## src/rtl/kmap_pkg.sv

```systemverilog
// rtl/kmap_pkg.sv - shared types and width helpers for the K-map sweeper
package kmap_pkg;

    localparam int KMAP_MAX_IN = 5;

    typedef enum logic [1:0] {
        IDLE,
        DRIVE,
        SAMPLE,
        DONE
    } state_t;

    function automatic int TT_W(input int n);
        return 1 << n;
    endfunction

    function automatic int settle_cnt_w(input int settle);
        return $clog2(settle + 1);
    endfunction

endpackage

```

## src/rtl/kmap_settle_timer.sv

```systemverilog
// rtl/kmap_settle_timer.sv - loadable down-counter timing the settle window of each vector
module kmap_settle_timer
    import kmap_pkg::*;
#(
    parameter int SETTLE = 2
) (
    input  logic clk,
    input  logic rst,
    input  logic load,
    output logic expire
);

    localparam int CW = settle_cnt_w(SETTLE);

    logic [CW-1:0] cnt;

    // cnt holds the window cycles still to come after the current one
    always_ff @(posedge clk or posedge rst) begin
        if (rst) begin
            cnt <= '0;
        end else if (load) begin
            cnt <= CW'(SETTLE - 1);
        end else if (cnt != '0) begin
            cnt <= cnt - CW'(1);
        end
    end

    // next cycle is the last one of the window
    assign expire = (cnt == CW'(1));

endmodule

```

## src/rtl/kmap_sweeper.sv

```systemverilog
// rtl/kmap_sweeper.sv - sweeps all K-map input vectors and captures f into a truth table
// Optional compare against a reference mask: KMAP_SWEEP_COMPARE_EN
module kmap_sweeper
    import kmap_pkg::*;
#(
    parameter int N_IN   = 5,
    parameter int SETTLE = 2
) (
    input  logic                   clk,
    input  logic                   rst,
    input  logic                   start,
    output logic [N_IN-1:0]        vec,
    input  logic                   f_in,
    output logic                   busy,
    output logic                   done,
    output logic [TT_W(N_IN)-1:0]  truth
`ifdef KMAP_SWEEP_COMPARE_EN
    ,
    input  logic [TT_W(N_IN)-1:0]  expected,
    output logic                   mismatch,
    output logic [N_IN-1:0]        first_bad
`endif
);

    state_t state, next_state;
    logic   accept, sample_now, last_vec, expire;

    assign last_vec = &vec;

    kmap_settle_timer #(.SETTLE(SETTLE)) u_timer (
        .clk    (clk),
        .rst    (rst),
        .load   (accept | sample_now),
        .expire (expire)
    );

    // SAMPLE is the final cycle of each window; with SETTLE == 1 it is the whole window
    always_comb begin
        next_state = state;
        accept     = 1'b0;
        sample_now = 1'b0;
        case (state)
            IDLE: begin
                if (start) begin
                    accept     = 1'b1;
                    next_state = (SETTLE == 1) ? SAMPLE : DRIVE;
                end
            end
            DRIVE: begin
                if (expire) next_state = SAMPLE;
            end
            SAMPLE: begin
                sample_now = 1'b1;
                if (last_vec) next_state = DONE;
                else          next_state = (SETTLE == 1) ? SAMPLE : DRIVE;
            end
            DONE:    next_state = IDLE;
            default: next_state = IDLE;
        endcase
    end

    always_ff @(posedge clk or posedge rst) begin
        if (rst) begin
            state <= IDLE;
            vec   <= '0;
            truth <= '0;
        end else begin
            state <= next_state;
            if (accept) begin
                vec   <= '0;
                truth <= '0;
            end else if (sample_now) begin
                truth[vec] <= f_in;
                if (!last_vec) vec <= vec + N_IN'(1);
            end
        end
    end

    assign busy = (state == DRIVE) || (state == SAMPLE);
    assign done = (state == DONE);

`ifdef KMAP_SWEEP_COMPARE_EN
    // only the first disagreement is latched
    always_ff @(posedge clk or posedge rst) begin
        if (rst) begin
            mismatch  <= 1'b0;
            first_bad <= '0;
        end else if (accept) begin
            mismatch  <= 1'b0;
            first_bad <= '0;
        end else if (sample_now && !mismatch && (f_in != expected[vec])) begin
            mismatch  <= 1'b1;
            first_bad <= vec;
        end
    end
`endif

endmodule

```

## config.mk

```make
export PLATFORM = asap7
export DESIGN_NAME = kmap_sweeper
export DESIGN_NICKNAME = d
export VERILOG_FILES = /design/src/rtl/kmap_pkg.sv /design/src/rtl/kmap_settle_timer.sv /design/src/rtl/kmap_sweeper.sv
export SDC_FILE = /design/constraint.sdc
export NUM_CORES = 1
export LEC_CHECK = 0
export ABC_AREA = 1
export BUFFER_PORTS_ARGS = -buffer_cell BUFx2_ASAP7_75t_R
export CORE_MARGIN = 0.75
export CORE_UTILIZATION = 55
export CORNER = TC
export CTS_CLUSTER_SIZE = 12
export DETAILED_ROUTE_END_ITERATION = 12
export GPL_TIMING_DRIVEN = 0
export PLACE_DENSITY = 0.78
export RECOVER_POWER = 100
export SLEW_MARGIN = 20
export SYNTH_ARGS = -nofsm -noshare
export SYNTH_HDL_FRONTEND = slang
export SYNTH_HIERARCHICAL = 1
export SYNTH_MINIMUM_KEEP_SIZE = 0
export SYNTH_SLANG_ARGS = --single-unit
export TNS_END_PERCENT = 5
```

## constraint.sdc

```tcl
# times in ps, capacitances in fF
create_clock -name clk -period 350 [get_ports clk]
set_input_delay 35 -clock clk [delete_from_list [all_inputs] [get_ports clk]]
set_output_delay 35 -clock clk [all_outputs]
set_load 5 [all_outputs]
```

==> impl_metrics.csv <==
group,metric,value,unit
logic_synthesis,synth_seq_cells,41,
floorplanning,core,71.0,um^2
critical_path,cp.arrival,339,ps
floorplanning,initial_utilization,56.0,%
sta,finalSetupTns,0,ps
critical_path,crit_cells,5,
logic_synthesis,synth_area_leaders,"DFFASRHQNx1 39%, OAI21x1 16%, NOR2x1 10%, NAND2x1 8.6%, INVx1 5.2%",
critical_path,r2r-start,"state[1]$_DFFE_PP0P_",
logic_synthesis,synth_flop_cell,"DFFASRHQNx1",
routing,drc_errors,0,
global_routing,first_global_vias,2653,
routing,drtAntennaViolNets,0,
clock_tree,cts_buffers,5,
critical_path,end_kind,"flop",
logic_synthesis,synth_top_area_share,39.1,%
clock_tree,clkTransAtPathRegs,37,ps
logic_synthesis,synth_cells,305,
floorplanning,ios,43,
finish,n_antenna_cell,0,
critical_path,cp_slowest_cell,"DFFASRHQNx1",
critical_path,path_delay_family,"buffers and inverters",
sta,fin_worst_skew,5.69,ps
clock_tree,h-tree-depth,2,
clock_tree,cts_tree,"done",
global_routing,grt-ovfl-total,0,
sta,timing.slew.headroom,34.1,%
routing,wl_m4,56,um
sta,hold_viol_final,0,
placed_design,io_buffers,41,
finish,area_growth,16.5,%
floorplanning,std_cell_rows,31,
job,max_cap_viol_count,0,
logic_synthesis,ys_types,28,
critical_path,path_cells,"AND2x2 > AOI21x1 > INVx1 > BUFx12f > OAI21x1",
routing,m2_length,265,um
routing,wl_per_cell,1.54,um
power_and_ir_drop,power.density,10300,nW/um^2
run_status,status,"completed",
logic_synthesis,ys_seq_area_share,39.1,%
critical_path,reg2reg_slack,48,ps
routing,initialDrtViolationCount,27,
placed_design,gp_congestion,0.549,
critical_path,start_kind,"flop",
sta,rsz0062_at_grt,"false",
sta,period_share,86.4,%
power_and_ir_drop,max-vdd-ir-drop,0.00255,V
routing,wl_m3,367,um
sta,fin_crit,302,ps
routing,vias,2684,
routing,vias_per_cell,5.86,
logic_synthesis,avgSynthCellArea,0.130,um^2
logic_synthesis,postSynth.asyncResetShare,100,%
logic_synthesis,synth_most_common_cell,"OAI21x1",
critical_path,cp.buffers_inverters,2,
placed_design,pre_cts_ws,89.9,ps
clock_tree,clock_path_buffers,2,
clock_tree,clock_latency,55,ps
logic_synthesis,synthTopCellsByCount,"53 x OAI21x1, 47 x INVx1, 47 x NOR2x1",
global_routing,grt_max_degree,26,
critical_path,r2r_end,"truth[8]$_DFFE_PP0P_",
floorplanning,dieArea,100,um^2
finish,n_fill_cell,428,
clock_tree,ctsHoldBuffers,2,
sta,setup_viol,0,
global_routing,grt_usage,9.44,%
logic_synthesis,synth_area_leader_cell,"DFFASRHQNx1",
logic_synthesis,syn_area,39.7,um^2
clock_tree,cts_root_buf,"BUFx2",
critical_path,ff2ff_path_depth,5,
routing,routed_wl,707,um
critical_path,critPathMaxFanout,10,
critical_path,critPathKind,"reg -> reg",
floorplanning,die_w,10.0,um
finish,drive_gt1_share,21.2,%
floorplanning,die-height,10.0,um
clock_tree,cts_setup_buffers,0,
logic_synthesis,yosys_warnings,33,
critical_path,worstPathRequired,386,ps
sta,worst_pin_slew,211,ps
clock_tree,post_cts_resized,0,
clock_tree,cts_sinks,41,
hold_path,hold_path_class,"in -> async",
sta,layout_setup_ws,47.5,ps
power_and_ir_drop,p_leak,34.5,nW
sta,max_freq,3310,MHz
placed_design,place_hpwl,553,um
global_routing,grt_pass1_wl,1210,um
finish,num-nets-final,399,
sta,drv_slew,0,
critical_path,cp_slowest_stage_delay,86,ps
routing,dr.pass1.iters,3,
flip-flops by register name, indices dropped and copies added (netlist names):
| register | flops |
|---|---|
| vec | 5 |
| u_timer/cnt | 2 |
| truth | 32 |
| state | 2 |
logic make-up (layout without fill, tap and decap cells):
| kind of cell | after synthesis | count (layout) | share of synthesized area (%) |
|---|---|---|---|
| other | 2 | 41 | 0.220 |
| flip-flops | 41 | 41 | 39.1 |
| AND/OR/NAND/NOR | 111 | 111 | 26.6 |
| XOR/XNOR | 1 | 1 | 0.404 |
| buffers and inverters | 74 | 126 | 12.1 |
| AO/OA/AOI/OAI | 76 | 76 | 21.5 |
worst min-delay path, stage by stage:
cell,delay (ps)
BUFx2,15
BUFx2,18
BUFx2,17
INVx1,10
through the flow:
stage | std cells | utilization, % | power [mW] | cell area [um^2] | hold WS, ps
2_1_floorplan | 344 | - | 0.383 | 41.4 | 19.0
3_3_place_gp | 447 | 65.2 | 0.423 | 46.2 | 37.5
3_5_place_dp | 448 | 65.5 | 0.427 | 46.5 | 39.4
4_1_cts | 458 | 66.6 | 0.499 | 47.3 | 5.53
5_1_grt | 458 | 65.2 | 0.495 | 46.3 | 2.67
6_report | 458 | 65.2 | 0.475 | 46.3 | 6.32
how the worst max path moves through the flow:
stage,to,slack (ps),start
finish,truth[8]$_DFFE_PP0P_,48,state[1]$_DFFE_PP0P_
global route,truth[4]$_DFFE_PP0P_,34,state[1]$_DFFE_PP0P_
CTS,busy,60,state[1]$_DFFE_PP0P_
detailed placement,truth[8]$_DFFE_PP0P_,90,state[1]$_DFFE_PP0P_
global placement,truth[6]$_DFFE_PP0P_,92,state[1]$_DFFE_PP0P_
floorplan,truth[0]$_DFFE_PP0P_,112,state[1]$_DFFE_PP0P_
layout make-up:
| type | instances | area (um^2) | share of cell area (%) |
|---|---|---|---|
| repair buffers | 44 | 3.21 | 6.93 |
| well taps | 62 | 1.81 | 3.91 |
| clock inverters | 1 | 0.0729 | 0.158 |
| inverters | 57 | 2.65 | 5.73 |
| multi-input cells | 188 | 19.1 | 41.2 |
| clock buffers | 7 | 0.612 | 1.32 |
| plain buffers | 17 | 1.52 | 3.28 |
| tie cells | 41 | 1.79 | 3.88 |
| flip-flops and latches | 41 | 15.5 | 33.6 |
power by group:
part	total, mW	internal [mW]	switching (mW)
sequential	0.125	0.113	0.0112
combinational	0.277	0.0792	0.198
clock	0.0732	0.0281	0.0451
total	0.475	0.221	0.254
per-layer routing:
metal,GRT usage (%),part of all wire (%),up-vias
M7,0,0,-
M4,2.71,7.9,26
M6,0,0,0
M3,19.8,52,123
M2,20.8,37,1465
M1,-,-,1070
M5,2.53,2.4,0
layout by cell type, fill, tap and decap left out:
| cell type | instances |
|---|---|
| AND2x2 | 2 |
| AND2x4 | 1 |
| AND3x1 | 6 |
| AO21x1 | 11 |
| AOI21x1 | 10 |
| AOI22x1 | 1 |
| BUFx12f | 1 |
| BUFx2 | 64 |
| BUFx3 | 1 |
| BUFx6f | 1 |
| BUFx8 | 1 |
| DFFASRHQNx1 | 41 |
| INVx1 | 50 |
| INVx2 | 4 |
| INVx3 | 3 |
| INVx4 | 1 |
| NAND2x1 | 39 |
| NAND3x1 | 6 |
| NOR2x1 | 50 |
| NOR3x1 | 2 |
| OA21x2 | 1 |
| OAI21x1 | 53 |
| OR2x2 | 3 |
| OR3x1 | 2 |
| TIEHIx1 | 41 |
| XOR2x2 | 1 |
No activity file was read; power rests on OpenSTA's default activity.
